File: src/rtl/branch_ctrl.sv
// Branch controller: IDLE/RUN/DONE sequencer, target LUT and optional return-address stack.
// The return-address stack (CALL/RET) is built only when BRANCH_CTRL_RAS_EN is defined.
module branch_ctrl #(
    parameter int L         = 10,
    parameter int LUT_AW    = 4,
    parameter int RAS_DEPTH = 4
) (
    input  logic              Clk,
    input  logic              Reset,
    input  logic              Start,
    input  logic [2:0]        BrOp,
    input  logic [LUT_AW-1:0] LutIdx,
    input  logic              ALU_flag,
    input  logic [L-1:0]      ProgCtr,
    input  logic              LutWrEn,
    input  logic [LUT_AW-1:0] LutWrIdx,
    input  logic [L-1:0]      LutWrData,
    output logic              BranchAbs,
    output logic [L-1:0]      Target,
    output logic              Done,
    output logic              RasOvf,
    output logic              RasUnf,
    output logic [1:0]        DbgState
);

    typedef enum logic [1:0] {IDLE = 2'd0, RUN = 2'd1, DONE = 2'd2} state_t;

    localparam logic [2:0] OP_BEQ  = 3'b001;
    localparam logic [2:0] OP_BNE  = 3'b010;
    localparam logic [2:0] OP_JMP  = 3'b011;
    localparam logic [2:0] OP_CALL = 3'b100;
    localparam logic [2:0] OP_RET  = 3'b101;
    localparam logic [2:0] OP_HALT = 3'b110;

    state_t         state, state_nxt;
    logic [L-1:0]   lut [2**LUT_AW];
    logic           lut_we;
    logic           ras_clr;

`ifdef BRANCH_CTRL_RAS_EN
    localparam int CW = $clog2(RAS_DEPTH + 1);
    logic [L-1:0]  ras [RAS_DEPTH];
    logic [CW-1:0] ras_cnt;
    logic          ras_full, ras_push, ras_pop, ovf_set, unf_set;
    logic          ovf_q, unf_q;
    assign ras_full = (ras_cnt == CW'(RAS_DEPTH));
`endif

    always_ff @(posedge Clk) begin
        if (Reset) state <= IDLE;
        else       state <= state_nxt;
    end

    // Writes are accepted only while no program is executing; reads never see a same-cycle write.
    always_ff @(posedge Clk) begin
        if (Reset) begin
            for (int i = 0; i < 2**LUT_AW; i++) lut[i] <= '0;
        end else if (lut_we) begin
            lut[LutWrIdx] <= LutWrData;
        end
    end

    // Branch outputs are combinational so the PC loads Target on the same edge; Start is level-sampled.
    always_comb begin
        state_nxt = state;
        BranchAbs = 1'b0;
        Target    = '0;
        lut_we    = 1'b0;
        ras_clr   = 1'b0;
`ifdef BRANCH_CTRL_RAS_EN
        ras_push  = 1'b0;
        ras_pop   = 1'b0;
        ovf_set   = 1'b0;
        unf_set   = 1'b0;
`endif
        case (state)
            IDLE, DONE: begin
                lut_we = LutWrEn;
                if (Start) begin
                    state_nxt = RUN;
                    ras_clr   = 1'b1;
                end
            end
            RUN: begin
                case (BrOp)
                    OP_BEQ: if (ALU_flag) begin
                        BranchAbs = 1'b1;
                        Target    = lut[LutIdx];
                    end
                    OP_BNE: if (!ALU_flag) begin
                        BranchAbs = 1'b1;
                        Target    = lut[LutIdx];
                    end
                    OP_JMP: begin
                        BranchAbs = 1'b1;
                        Target    = lut[LutIdx];
                    end
                    OP_CALL: begin
                        BranchAbs = 1'b1;
                        Target    = lut[LutIdx];
`ifdef BRANCH_CTRL_RAS_EN
                        ras_push  = !ras_full;
                        ovf_set   = ras_full;
`endif
                    end
`ifdef BRANCH_CTRL_RAS_EN
                    OP_RET: begin
                        if (ras_cnt != '0) begin
                            BranchAbs = 1'b1;
                            Target    = ras[0];
                            ras_pop   = 1'b1;
                        end else begin
                            unf_set   = 1'b1;
                        end
                    end
`endif
                    OP_HALT: state_nxt = DONE;
                    default: ;
                endcase
            end
            default: state_nxt = IDLE;
        endcase
    end

`ifdef BRANCH_CTRL_RAS_EN
    always_ff @(posedge Clk) begin
        if (Reset || ras_clr) begin
            ras_cnt <= '0;
            ovf_q   <= 1'b0;
            unf_q   <= 1'b0;
        end else begin
            if (ras_push)     ras_cnt <= ras_cnt + CW'(1);
            else if (ras_pop) ras_cnt <= ras_cnt - CW'(1);
            if (ovf_set) ovf_q <= 1'b1;
            if (unf_set) unf_q <= 1'b1;
        end
    end

    // Shift-register stack: ras[0] is always the top entry.
    always_ff @(posedge Clk) begin
        if (ras_push) begin
            ras[0] <= ProgCtr + L'(1);
            for (int i = 1; i < RAS_DEPTH; i++) ras[i] <= ras[i-1];
        end else if (ras_pop) begin
            for (int i = 0; i < RAS_DEPTH - 1; i++) ras[i] <= ras[i+1];
        end
    end

    assign RasOvf = ovf_q;
    assign RasUnf = unf_q;
`else
    logic unused_ras;
    assign unused_ras = ^{ProgCtr, ras_clr};
    assign RasOvf     = 1'b0;
    assign RasUnf     = 1'b0;
`endif

    assign Done     = (state == DONE);
    assign DbgState = state;

endmodule
File: config.mk
export PLATFORM = asap7
export DESIGN_NAME = branch_ctrl
export DESIGN_NICKNAME = d
export VERILOG_FILES = /design/src/rtl/branch_ctrl.sv
export SDC_FILE = /design/constraint.sdc
export NUM_CORES = 1
export LEC_CHECK = 0
export ABC_AREA = 1
export BUFFER_PORTS_ARGS = -buffer_cell BUFx2_ASAP7_75t_R
export CORE_UTILIZATION = 55
export CORNER = WC
export DETAILED_ROUTE_END_ITERATION = 10
export PLACE_DENSITY = 0.76
export SYNTH_ARGS = -nofsm -noshare
export SYNTH_HDL_FRONTEND = slang
export SYNTH_SLANG_ARGS = --single-unit
File: constraint.sdc
# times in ps, capacitances in fF
create_clock -name Clk -period 735 [get_ports Clk]
set_input_delay 73.5 -clock Clk [delete_from_list [all_inputs] [get_ports Clk]]
set_output_delay 73.5 -clock Clk [all_outputs]
set_load 1 [all_outputs]
==> metrics.txt, run 1 <==
# TYPE chip_impl_metric gauge
chip_impl_info{name="run_status",value="finished, final reports clean"} 1
chip_impl_metric{name="slew_violations",unit=""} 0
chip_impl_metric{name="fin_worst_skew",unit="ps"} 8.53
chip_impl_info{name="startpoint_type",value="input pin"} 1
chip_impl_metric{name="cts_inserted_buffers",unit=""} 17
chip_impl_metric{name="netlist-cell-type-count",unit=""} 27
chip_impl_info{name="min_delay_worst_endpoint",value="DbgState[1]$_SDFFE_PP0P_"} 1
chip_impl_metric{name="track_usage",unit="%"} 10.2
chip_impl_info{name="crit_top_cell",value="AOI21x1_ASAP7_75t_R"} 1
chip_impl_metric{name="route.detailed.drc",unit=""} 0
chip_impl_metric{name="detailroute.wirelength.m3",unit="mm"} 1.27
chip_impl_metric{name="worst_slew_pin_slew",unit="ps"} 272
chip_impl_info{name="layout_common_cells",value="DFFHQNx1_ASAP7_75t_R (162), AOI21x1_ASAP7_75t_R (126), OAI21x1_ASAP7_75t_R (115)"} 1
chip_impl_info{name="setup.worst_path.class",value="input pin to output port"} 1
chip_impl_metric{name="placement.io_buffers",unit=""} 39
chip_impl_metric{name="worst_ir_drop_vdd",unit="V"} 0.00160
chip_impl_metric{name="dr_wl_m4",unit="um"} 186
chip_impl_metric{name="powerDensity",unit="nW/um^2"} 3570
chip_impl_metric{name="fin_util",unit="%"} 58.6
chip_impl_metric{name="routed-via-count",unit=""} 7750
chip_impl_info{name="crit_path_top_delay_cell",value="INVx5_ASAP7_75t_R"} 1
chip_impl_metric{name="clock_sinks",unit=""} 162
chip_impl_info{name="layout_commonest_cell",value="DFFHQNx1_ASAP7_75t_R"} 1
chip_impl_metric{name="worst_ep_required_time",unit="ps"} 662
chip_impl_metric{name="setup-violations-final",unit=""} 0
chip_impl_metric{name="yosys_register_bits",unit=""} 162
chip_impl_metric{name="antenna-diode-count",unit=""} 0
chip_impl_info{name="ys.flop_type",value="DFFHQNx1_ASAP7_75t_R"} 1
chip_impl_info{name="synthDominantAreaCellType",value="DFFHQNx1_ASAP7_75t_R"} 1
chip_impl_metric{name="post_cts_setup_buffer_count",unit=""} 0
chip_impl_metric{name="route.layer.m2.wl",unit="um"} 951
chip_impl_metric{name="syn-instance-count",unit=""} 839
chip_impl_info{name="r2r-end",value="lut[3][8]$_SDFFCE_PN0P_"} 1
chip_impl_metric{name="initial_core_util",unit="%"} 56.1
chip_impl_metric{name="drtAntennaViolNets",unit=""} 0
chip_impl_info{name="regToRegStartpoint",value="DbgState[0]$_SDFFE_PP0P_"} 1
chip_impl_metric{name="max_clk_rate",unit="MHz"} 1650
chip_impl_info{name="cp-end-kind",value="output port"} 1
chip_impl_metric{name="syn-mean-instance-area",unit="um^2"} 0.150
chip_impl_metric{name="max-cap-violations",unit=""} 0
chip_impl_metric{name="syn-cell-area",unit="um^2"} 126
chip_impl_info{name="cts-root-buf",value="BUFx4_ASAP7_75t_R"} 1
chip_impl_info{name="hold_path_startpoint",value="Reset"} 1
chip_impl_metric{name="worst_hold_path.num_cells",unit=""} 3
chip_impl_metric{name="synth_compound_gate_area_share",unit="%"} 34.6
chip_impl_metric{name="die-height",unit="um"} 17.1
chip_impl_metric{name="cp_data_arrival_time",unit="ps"} 533
chip_impl_metric{name="ys_seq_area_share",unit="%"} 37.6
chip_impl_info{name="cts_tree",value="done"} 1
chip_impl_info{name="hold_path.class",value="input pin to register"} 1
chip_impl_metric{name="first_pass_grt_wire_length",unit="mm"} 3.87
chip_impl_metric{name="design.final.nets",unit=""} 867
chip_impl_info{name="rsz0062_at_grt",value="false"} 1
chip_impl_metric{name="io_pins",unit=""} 52
chip_impl_metric{name="total_leakage_power",unit="nW"} 1470
chip_impl_metric{name="ys.warnings.count",unit=""} 1
chip_impl_metric{name="wirelength_per_cell",unit="um"} 2.55
chip_impl_metric{name="final.period_utilization",unit="%"} 82.5
chip_impl_metric{name="die_area",unit="um^2"} 293
chip_impl_metric{name="grt_max_degree",unit=""} 61
chip_impl_metric{name="worst_skew_pair.late_latency",unit="ps"} 124
chip_impl_metric{name="final_layout_size_suffix_gt1_share",unit="%"} 16.5
chip_impl_metric{name="drt-total-wl",unit="mm"} 2.43
chip_impl_metric{name="layout_min_cycle_time",unit="ps"} 606
chip_impl_metric{name="area.growth.synth_to_final",unit="%"} 4.40
chip_impl_metric{name="fin_setup_tns",unit="ps"} 0
chip_impl_metric{name="dpl.hpwl",unit="mm"} 1.74
chip_impl_metric{name="fp.dieW",unit="um"} 17.1
chip_impl_metric{name="clock_pin_slew_worst_setup_and_hold_paths",unit="ps"} 25
chip_impl_metric{name="grt_pass1_vias",unit=""} 7462
chip_impl_metric{name="detailed_place.area",unit="um^2"} 125
chip_impl_metric{name="relSlewSlack",unit="%"} 15.0
chip_impl_metric{name="coreArea",unit="um^2"} 224
chip_impl_metric{name="dp_cells",unit=""} 919
chip_impl_info{name="main_combinational_cell_family_by_area_after_synthesis",value="compound AO/OA/AOI/OAI gates"} 1
chip_impl_metric{name="post_layout_nonfiller_instances",unit=""} 954
chip_impl_info{name="largest_cells_by_area_after_synthesis",value="DFFHQNx1_ASAP7_75t_R (38%), AOI21x1_ASAP7_75t_R (12%), OAI21x1_ASAP7_75t_R (11%)"} 1
chip_impl_metric{name="crit_path_max_incr_delay",unit="ps"} 92
chip_impl_metric{name="r2r_setup_slack",unit="ps"} 242
chip_impl_metric{name="post-synth-top-area-fraction",unit="%"} 37.6
chip_impl_metric{name="hold_viol",unit=""} 0
chip_impl_metric{name="drt_pass_1_iters",unit=""} 4
chip_impl_metric{name="post_cts_resize_count",unit=""} 0
chip_impl_metric{name="gr-total-overflow",unit=""} 0
chip_impl_metric{name="synth_fa_ha_area_share",unit="%"} 0
chip_impl_metric{name="worstPathMaxFanout",unit=""} 52
chip_impl_metric{name="postSynth.asyncResetShare",unit="%"} 0
chip_impl_metric{name="dr.first_iter.drc_count",unit=""} 194
chip_impl_metric{name="post_cts_hold_buffer_count",unit=""} 2
chip_impl_metric{name="cts_max_path_buffers",unit=""} 2
chip_impl_metric{name="gp_routability_congestion",unit=""} 0.565
chip_impl_info{name="path_cells",value="BUFx4, INVx5, BUFx3, AOI21x1, AOI21x1, OAI21x1, NAND2x1, AOI21x1, BUFx2"} 1
chip_impl_metric{name="rows",unit=""} 55
chip_impl_metric{name="h_tree_levels",unit=""} 4
chip_impl_metric{name="fin_total_pwr",unit="W"} 0.000467
chip_impl_metric{name="worstRegToRegCells",unit=""} 6
chip_impl_metric{name="simple_gate_portion_of_the_synthesized_area",unit="%"} 20.1
chip_impl_metric{name="finished_layout_cell_area",unit="um^2"} 131
chip_impl_metric{name="yosys.area_share.xor_xnor",unit="%"} 0
chip_impl_metric{name="vias_per_cell",unit=""} 8.12
## cell type report
class	instances	area (um^2)
well taps	110	3.21
inverters	40	1.95
flip-flops and latches	162	47.2
multi-input cells	555	68.7
tie cells	2	0.0875
repair buffers	53	4.08
fillers	1085	92.7
clock inverters	7	0.671
clock buffers	25	5.07
## how the worst max path moves through the flow
stage              start        end  cells after the start
2_1_floorplan  LutIdx[0]  Target[1]                      9
3_3_place_gp   LutIdx[0]  Target[3]                      9
3_5_place_dp   LutIdx[0]  Target[5]                      9
4_1_cts        LutIdx[0]  Target[5]                      9
5_1_grt        LutIdx[0]  Target[5]                      9
6_report       LutIdx[0]  Target[7]                      9
## routing by layer
| layer | track usage [%] | vias up | share of wire (%) |
|---|---|---|---|
| M1 | - | 2912 | - |
| M4 | 2.24 | 45 | 7.6 |
| M3 | 21.6 | 385 | 52 |
| M7 | 0 | - | 0 |
| M2 | 23.6 | 4408 | 39 |
| M6 | 0 | 0 | 0 |
| M5 | 1.89 | 0 | 1.2 |
## critical path, delay by kind of cell
family	cells	cell delay [ps]
buffers and inverters	4	291
AND/OR/NAND/NOR	1	27
AO/OA/AOI/OAI	4	106
## power breakdown
part | switching (W) | internal, W
Sequential | 0.00000223 | 0.000210
Clock | 0.0000799 | 0.000116
Combinational | 0.0000415 | 0.0000162
## cells in the mapped netlist (2+ instances only)
library cell	n
OAI21x1_ASAP7_75t_R	115
INVx2_ASAP7_75t_R	4
NAND3x1_ASAP7_75t_R	70
NOR2x2_ASAP7_75t_R	5
AOI21x1_ASAP7_75t_R	126
AO21x1_ASAP7_75t_R	24
AND2x2_ASAP7_75t_R	22
DFFHQNx1_ASAP7_75t_R	162
OR3x1_ASAP7_75t_R	3
NOR2x1_ASAP7_75t_R	15
INVx1_ASAP7_75t_R	33
BUFx3_ASAP7_75t_R	26
BUFx12f_ASAP7_75t_R	2
OAI22x1_ASAP7_75t_R	90
BUFx2_ASAP7_75t_R	40
BUFx6f_ASAP7_75t_R	12
NAND2x1_ASAP7_75t_R	63
NAND2x2_ASAP7_75t_R	9
AND3x1_ASAP7_75t_R	2
NAND3x2_ASAP7_75t_R	9
## registers in the layout, summed over array words and instances (netlist names)
signal,flops
DbgState,2
lut,160
## through the flow
stage	hold WS (ps)	setup slack, ps
3_5_place_dp	76.5	144
6_report	17.4	129
5_1_grt	11.5	117
2_1_floorplan	73.4	380
3_3_place_gp	75.5	148
4_1_cts	4.28	144
## cell families (layout without fill, tap and decap cells)
logic type,after synthesis,after routing
AO/OA/AOI/OAI,356,356
buffers and inverters,121,125
flip-flops,162,162
other,1,2
AND/OR/NAND/NOR,199,199
No activity file was read; power rests on OpenSTA's default activity.
==> inputs of run 2 (changes only) <==
==> constraint.sdc (replaced) <==
# times in ps, capacitances in fF
create_clock -name Clk -period 620 [get_ports Clk]
set_input_delay 62 -clock Clk [delete_from_list [all_inputs] [get_ports Clk]]
set_output_delay 62 -clock Clk [all_outputs]
set_load 1 [all_outputs]
==> metrics.txt, run 2 (synthesized netlist as in run 1, its figures left out) <==
# TYPE chip_impl_metric gauge
chip_impl_info{name="run_status",value="finished, final reports clean"} 1
chip_impl_metric{name="layout_min_cycle_time",unit="ps"} 542
chip_impl_metric{name="post_cts_resize_count",unit=""} 0
chip_impl_metric{name="dpl.hpwl",unit="mm"} 1.72
chip_impl_metric{name="gr-total-overflow",unit=""} 0
chip_impl_metric{name="vias_per_cell",unit=""} 8.06
chip_impl_metric{name="drt-total-wl",unit="mm"} 2.38
chip_impl_info{name="regToRegStartpoint",value="DbgState[0]$_SDFFE_PP0P_"} 1
chip_impl_info{name="layout_commonest_cell",value="DFFHQNx1_ASAP7_75t_R"} 1
chip_impl_metric{name="worst_skew_pair.late_latency",unit="ps"} 126
chip_impl_metric{name="post_cts_hold_buffer_count",unit=""} 3
chip_impl_metric{name="fin_total_pwr",unit="W"} 0.000539
chip_impl_metric{name="rows",unit=""} 55
chip_impl_metric{name="coreArea",unit="um^2"} 224
chip_impl_metric{name="wirelength_per_cell",unit="um"} 2.48
chip_impl_metric{name="largest_register_ff_count",unit=""} 160
chip_impl_metric{name="area.sequential",unit="um^2"} 47.2
chip_impl_metric{name="grt_max_degree",unit=""} 82
chip_impl_metric{name="worst_ep_required_time",unit="ps"} 558
chip_impl_metric{name="grt_pass1_vias",unit=""} 7244
chip_impl_metric{name="powerDensity",unit="nW/um^2"} 4110
chip_impl_metric{name="cts_max_path_buffers",unit=""} 2
chip_impl_info{name="cts_tree",value="done"} 1
chip_impl_info{name="cts-root-buf",value="BUFx4_ASAP7_75t_R"} 1
chip_impl_metric{name="cp_data_arrival_time",unit="ps"} 480
chip_impl_info{name="registers.top_by_ff_count",value="lut"} 1
chip_impl_metric{name="worst_hold_path.num_cells",unit=""} 3
chip_impl_metric{name="worst_slew_pin_slew",unit="ps"} 275
chip_impl_info{name="r2r-end",value="lut[15][6]$_SDFFCE_PN0P_"} 1
chip_impl_metric{name="die-height",unit="um"} 17.1
chip_impl_metric{name="slew_violations",unit=""} 0
chip_impl_metric{name="placement.io_buffers",unit=""} 39
chip_impl_info{name="hold_path_startpoint",value="LutWrData[8]"} 1
chip_impl_metric{name="worstRegToRegCells",unit=""} 6
chip_impl_metric{name="antenna-diode-count",unit=""} 0
chip_impl_info{name="cp-end-kind",value="output port"} 1
chip_impl_metric{name="final_layout_size_suffix_gt1_share",unit="%"} 17.0
chip_impl_metric{name="drt_pass_1_iters",unit=""} 5
chip_impl_metric{name="fin_worst_skew",unit="ps"} 7.53
chip_impl_metric{name="detailed_place.area",unit="um^2"} 125
chip_impl_metric{name="design.final.nets",unit=""} 872
chip_impl_metric{name="routed-via-count",unit=""} 7729
chip_impl_metric{name="dr.first_iter.drc_count",unit=""} 147
chip_impl_metric{name="multi_input_comb_area",unit="um^2"} 68.7
chip_impl_info{name="setup.worst_path.class",value="register to output port"} 1
chip_impl_metric{name="setup-violations-final",unit=""} 0
chip_impl_metric{name="filler_cell_count",unit=""} 1064
chip_impl_metric{name="relSlewSlack",unit="%"} 14.0
chip_impl_info{name="layout_common_cells",value="DFFHQNx1_ASAP7_75t_R (162), AOI21x1_ASAP7_75t_R (126), OAI21x1_ASAP7_75t_R (115)"} 1
chip_impl_metric{name="h_tree_levels",unit=""} 4
chip_impl_metric{name="max_clk_rate",unit="MHz"} 1850
chip_impl_metric{name="area.growth.synth_to_final",unit="%"} 4.64
chip_impl_metric{name="final.period_utilization",unit="%"} 87.4
chip_impl_metric{name="gp_routability_congestion",unit=""} 0.572
chip_impl_metric{name="r2r_setup_slack",unit="ps"} 147
chip_impl_metric{name="worstPathMaxFanout",unit=""} 11
chip_impl_metric{name="dpl_worst_slack",unit="ps"} 131
chip_impl_info{name="startpoint_type",value="register"} 1
chip_impl_info{name="crit_path_top_delay_cell",value="DFFHQNx1_ASAP7_75t_R"} 1
chip_impl_metric{name="clock_sinks",unit=""} 162
chip_impl_metric{name="finalWorstSetupSlack",unit="ps"} 78.4
chip_impl_info{name="hold_path.class",value="input pin to register"} 1
chip_impl_metric{name="post_cts_setup_buffer_count",unit=""} 0
chip_impl_metric{name="fin_setup_tns",unit="ps"} 0
chip_impl_info{name="rsz0062_at_grt",value="false"} 1
chip_impl_metric{name="io_pins",unit=""} 52
chip_impl_metric{name="clock_pin_slew_worst_setup_and_hold_paths",unit="ps"} 26
chip_impl_info{name="min_delay_worst_endpoint",value="lut[13][8]$_SDFFCE_PN0P_"} 1
chip_impl_metric{name="cts_inserted_buffers",unit=""} 17
chip_impl_metric{name="die_area",unit="um^2"} 293
chip_impl_metric{name="hold_viol",unit=""} 0
chip_impl_metric{name="crit_path_max_incr_delay",unit="ps"} 97
chip_impl_metric{name="fp.dieW",unit="um"} 17.1
chip_impl_metric{name="first_pass_grt_wire_length",unit="mm"} 3.76
chip_impl_metric{name="total_leakage_power",unit="nW"} 1470
chip_impl_metric{name="initial_core_util",unit="%"} 56.1
chip_impl_metric{name="route.detailed.drc",unit=""} 0
chip_impl_metric{name="drtAntennaViolNets",unit=""} 0
chip_impl_metric{name="holdWs",unit="ps"} 5.61
chip_impl_info{name="path_cells",value="INVx2, NOR2x1, AND2x2, OAI21x1, AOI21x1, BUFx2"} 1
chip_impl_metric{name="finished_layout_cell_area",unit="um^2"} 131
chip_impl_metric{name="track_usage",unit="%"} 9.92
chip_impl_metric{name="max-cap-violations",unit=""} 0
chip_impl_metric{name="worst_ir_drop_vdd",unit="V"} 0.00161
-- run 2: metal layers --
layer | vias to the layer above | wire length [um] | GRT usage [%] | share of wire, %
M1 | 2922 | - | - | -
M2 | 4416 | 934 | 23.3 | 39
M3 | 351 | 1230 | 20.6 | 52
M4 | 40 | 187 | 2.66 | 7.9
M5 | 0 | 25 | 1.51 | 1.1
M6 | 0 | 0 | 0 | 0
M7 | - | 0 | 0 | 0
-- run 2: worst max-delay path, delay by kind of cell, from the launching register on --
kind,cells,cell delay (ps)
AO/OA/AOI/OAI,2,130
flip-flops,1,97
buffers and inverters,2,66
AND/OR/NAND/NOR,2,56
-- run 2: cell type report --
cell class,instances,share of cell area [%]
clock buffers,21,3.19
clock inverters,11,1.01
inverters,40,1.49
multi-input cells,555,52.3
flip-flops and latches,162,36.0
well taps,110,2.44
tie cells,2,0.0666
repair buffers,58,3.51
-- run 2: worst max path at each step --
stage	startpoint	to	slack, ps	cells past startpoint
after floorplan	DbgState[0]$_SDFFE_PP0P_	Target[0]	280	5
after global placement	LutWrIdx[1]	lut[3][9]$_SDFFCE_PN0P_	142	6
after detailed placement	LutWrIdx[1]	lut[7][0]$_SDFFCE_PN0P_	131	6
after CTS	DbgState[1]$_SDFFE_PP0P_	Target[8]	73	6
after global routing	DbgState[1]$_SDFFE_PP0P_	Target[8]	53	6
final	DbgState[1]$_SDFFE_PP0P_	Target[8]	78	6
-- run 2: through the flow --
| step | instances | utilization, % |
|---|---|---|
| global route | 959 | 58.7 |
| floorplan | 840 | - |
| global placement | 922 | 56.1 |
| finish | 959 | 58.7 |
| CTS | 957 | 58.6 |
| detailed placement | 922 | 56.1 |
-- run 2: where the power goes --
part	switching [W]	internal, W
logic	0.0000490	0.0000197
registers	0.00000264	0.000248
clock network	0.0000994	0.000119
total	0.000151	0.000387
==> inputs of run 3 (changes only) <==
--- a/config.mk
+++ b/config.mk
@@ -10,7 +10,7 @@
 export CORE_UTILIZATION = 55
 export CORNER = WC
 export DETAILED_ROUTE_END_ITERATION = 10
-export PLACE_DENSITY = 0.76
+export PLACE_DENSITY = 0.75
 export SYNTH_ARGS = -nofsm -noshare
 export SYNTH_HDL_FRONTEND = slang
 export SYNTH_SLANG_ARGS = --single-unit
==> metrics.txt, run 3 (synthesized netlist as in run 1, its figures left out) <==
# TYPE chip_impl_metric gauge
chip_impl_metric{name="worst_skew_pair.late_latency",unit="ps"} 126
chip_impl_metric{name="clock_pin_slew_worst_setup_and_hold_paths",unit="ps"} 26
chip_impl_metric{name="rows",unit=""} 55
chip_impl_metric{name="coreArea",unit="um^2"} 224
chip_impl_metric{name="total_leakage_power",unit="nW"} 1480
chip_impl_metric{name="post_cts_setup_buffer_count",unit=""} 0
chip_impl_metric{name="first_pass_grt_wire_length",unit="mm"} 3.83
chip_impl_metric{name="h_tree_levels",unit=""} 4
chip_impl_info{name="startpoint_type",value="register"} 1
chip_impl_metric{name="slew_violations",unit=""} 0
chip_impl_metric{name="dr.first_iter.drc_count",unit=""} 108
chip_impl_metric{name="design.final.nets",unit=""} 871
chip_impl_metric{name="dpl.hpwl",unit="mm"} 1.74
chip_impl_metric{name="cts_inserted_buffers",unit=""} 17
chip_impl_info{name="hold_path.class",value="input pin to register"} 1
chip_impl_metric{name="track_usage",unit="%"} 10.2
chip_impl_info{name="cts_tree",value="done"} 1
chip_impl_metric{name="setup-violations-final",unit=""} 0
chip_impl_metric{name="post_cts_hold_buffer_count",unit=""} 3
chip_impl_metric{name="drt-total-wl",unit="mm"} 2.41
chip_impl_metric{name="hold_viol",unit=""} 0
chip_impl_metric{name="worstPathMaxFanout",unit=""} 11
chip_impl_metric{name="area.sequential",unit="um^2"} 47.2
chip_impl_metric{name="grt_max_degree",unit=""} 47
chip_impl_metric{name="fp.dieW",unit="um"} 17.1
chip_impl_metric{name="route.detailed.drc",unit=""} 0
chip_impl_metric{name="final.period_utilization",unit="%"} 86.3
chip_impl_info{name="layout_common_cells",value="DFFHQNx1_ASAP7_75t_R (162), AOI21x1_ASAP7_75t_R (126), OAI21x1_ASAP7_75t_R (115)"} 1
chip_impl_metric{name="die_area",unit="um^2"} 293
chip_impl_metric{name="io_pins",unit=""} 52
chip_impl_metric{name="worst_slew_pin_slew",unit="ps"} 242
chip_impl_metric{name="dpl_worst_slack",unit="ps"} 118
chip_impl_metric{name="filler_cell_count",unit=""} 1096
chip_impl_metric{name="fin_worst_skew",unit="ps"} 8.52
chip_impl_metric{name="largest_register_ff_count",unit=""} 160
chip_impl_metric{name="die-height",unit="um"} 17.1
chip_impl_metric{name="max_clk_rate",unit="MHz"} 1870
chip_impl_info{name="run_status",value="finished, final reports clean"} 1
chip_impl_info{name="cp-end-kind",value="output port"} 1
chip_impl_metric{name="finalWorstSetupSlack",unit="ps"} 85.0
chip_impl_metric{name="multi_input_comb_area",unit="um^2"} 68.7
chip_impl_metric{name="grt_pass1_vias",unit=""} 7349
chip_impl_metric{name="drtAntennaViolNets",unit=""} 0
chip_impl_metric{name="cts_max_path_buffers",unit=""} 2
chip_impl_metric{name="post_cts_resize_count",unit=""} 0
chip_impl_metric{name="antenna-diode-count",unit=""} 0
chip_impl_metric{name="routed-via-count",unit=""} 7770
chip_impl_metric{name="cp_data_arrival_time",unit="ps"} 473
chip_impl_info{name="crit_path_top_delay_cell",value="DFFHQNx1_ASAP7_75t_R"} 1
chip_impl_metric{name="worst_ir_drop_vdd",unit="V"} 0.00157
chip_impl_metric{name="final_layout_size_suffix_gt1_share",unit="%"} 16.9
chip_impl_metric{name="area.growth.synth_to_final",unit="%"} 5.08
chip_impl_metric{name="vias_per_cell",unit=""} 8.11
chip_impl_info{name="rsz0062_at_grt",value="false"} 1
chip_impl_metric{name="wirelength_per_cell",unit="um"} 2.52
chip_impl_metric{name="drt_pass_1_iters",unit=""} 6
chip_impl_metric{name="clock_sinks",unit=""} 162
chip_impl_info{name="layout_commonest_cell",value="DFFHQNx1_ASAP7_75t_R"} 1
chip_impl_metric{name="gr-total-overflow",unit=""} 0
chip_impl_metric{name="max-cap-violations",unit=""} 0
chip_impl_metric{name="initial_core_util",unit="%"} 56.1
chip_impl_metric{name="placement.io_buffers",unit=""} 39
chip_impl_info{name="setup.worst_path.class",value="register to output port"} 1
chip_impl_info{name="path_cells",value="NOR2x1, AND2x2, OAI21x1, AOI21x1, BUFx2"} 1
chip_impl_metric{name="worstRegToRegCells",unit=""} 6
chip_impl_metric{name="powerDensity",unit="nW/um^2"} 4210
chip_impl_metric{name="worst_ep_required_time",unit="ps"} 558
chip_impl_metric{name="layout_min_cycle_time",unit="ps"} 535
chip_impl_metric{name="relSlewSlack",unit="%"} 24.4
chip_impl_info{name="registers.top_by_ff_count",value="lut"} 1
chip_impl_metric{name="fin_setup_tns",unit="ps"} 0
chip_impl_metric{name="gp_routability_congestion",unit=""} 0.568
chip_impl_info{name="cts-root-buf",value="BUFx4_ASAP7_75t_R"} 1
chip_impl_metric{name="worst_hold_path.num_cells",unit=""} 4
chip_impl_metric{name="crit_path_max_incr_delay",unit="ps"} 113
[run 3: per-layer routing]
metal  wire length, um  up-vias  track usage [%]  part of all wire (%)
M2                 928     4419             23.3                    38
M5                  35        0             2.10                   1.5
M3                1250      386             21.2                    52
M1                   -     2923                -                     -
M7                   0        -                0                     0
M4                 198       42             2.61                   8.2
M6                   0        0                0                     0
[run 3: where the power goes]
group          total (W)  internal [W]  switching (W)
Sequential      0.000251      0.000248     0.00000266
Clock           0.000235      0.000135      0.0000997
Combinational  0.0000695     0.0000194      0.0000491
Total           0.000555      0.000402       0.000151
[run 3: path summary, 6_finish.rpt]
| check | end | startpoint | slack, ps |
|---|---|---|---|
| worst max-delay path | Target[1] | DbgState[0]$_SDFFE_PP0P_ | 85 |
| worst min-delay path | DbgState[1]$_SDFFE_PP0P_ | BrOp[0] | 7 |
| worst max register to register | lut[15][0]$_SDFFCE_PN0P_ | DbgState[0]$_SDFFE_PP0P_ | 138 |
| worst min register to register | lut[14][1]$_SDFFCE_PN0P_ | lut[14][1]$_SDFFCE_PN0P_ | 75 |
[run 3: metrics by stage]
stage / area [um^2] / total power, W / hold WS [ps] / utilization, % / std cells
CTS: 132 / 0.000557 / 1.38 / 58.9 / 957
floorplan: 126 / 0.000321 / 73.4 / - / 840
detailed placement: 125 / 0.000329 / 76.2 / 56.1 / 922
finish: 132 / 0.000555 / 7.07 / 59.0 / 958
global route: 132 / 0.000567 / 2.27 / 59.0 / 958
global placement: 125 / 0.000328 / 75.4 / 56.1 / 922
[run 3: layout make-up]
| class | count | share of cell area [%] |
|---|---|---|
| clock inverters | 10 | 1.06 |
| tie cells | 2 | 0.0663 |
| flip-flops and latches | 162 | 35.8 |
| clock buffers | 22 | 3.61 |
| multi-input cells | 555 | 52.1 |
| repair buffers | 57 | 3.42 |
| inverters | 40 | 1.48 |
| well taps | 110 | 2.43 |
[run 3: worst max-delay path: cells and delay by family, from the launching register on]
kind / cells / cell delay, ps
AO/OA/AOI/OAI: 2 / 122
AND/OR/NAND/NOR: 2 / 64
buffers and inverters: 1 / 41
flip-flops: 1 / 113
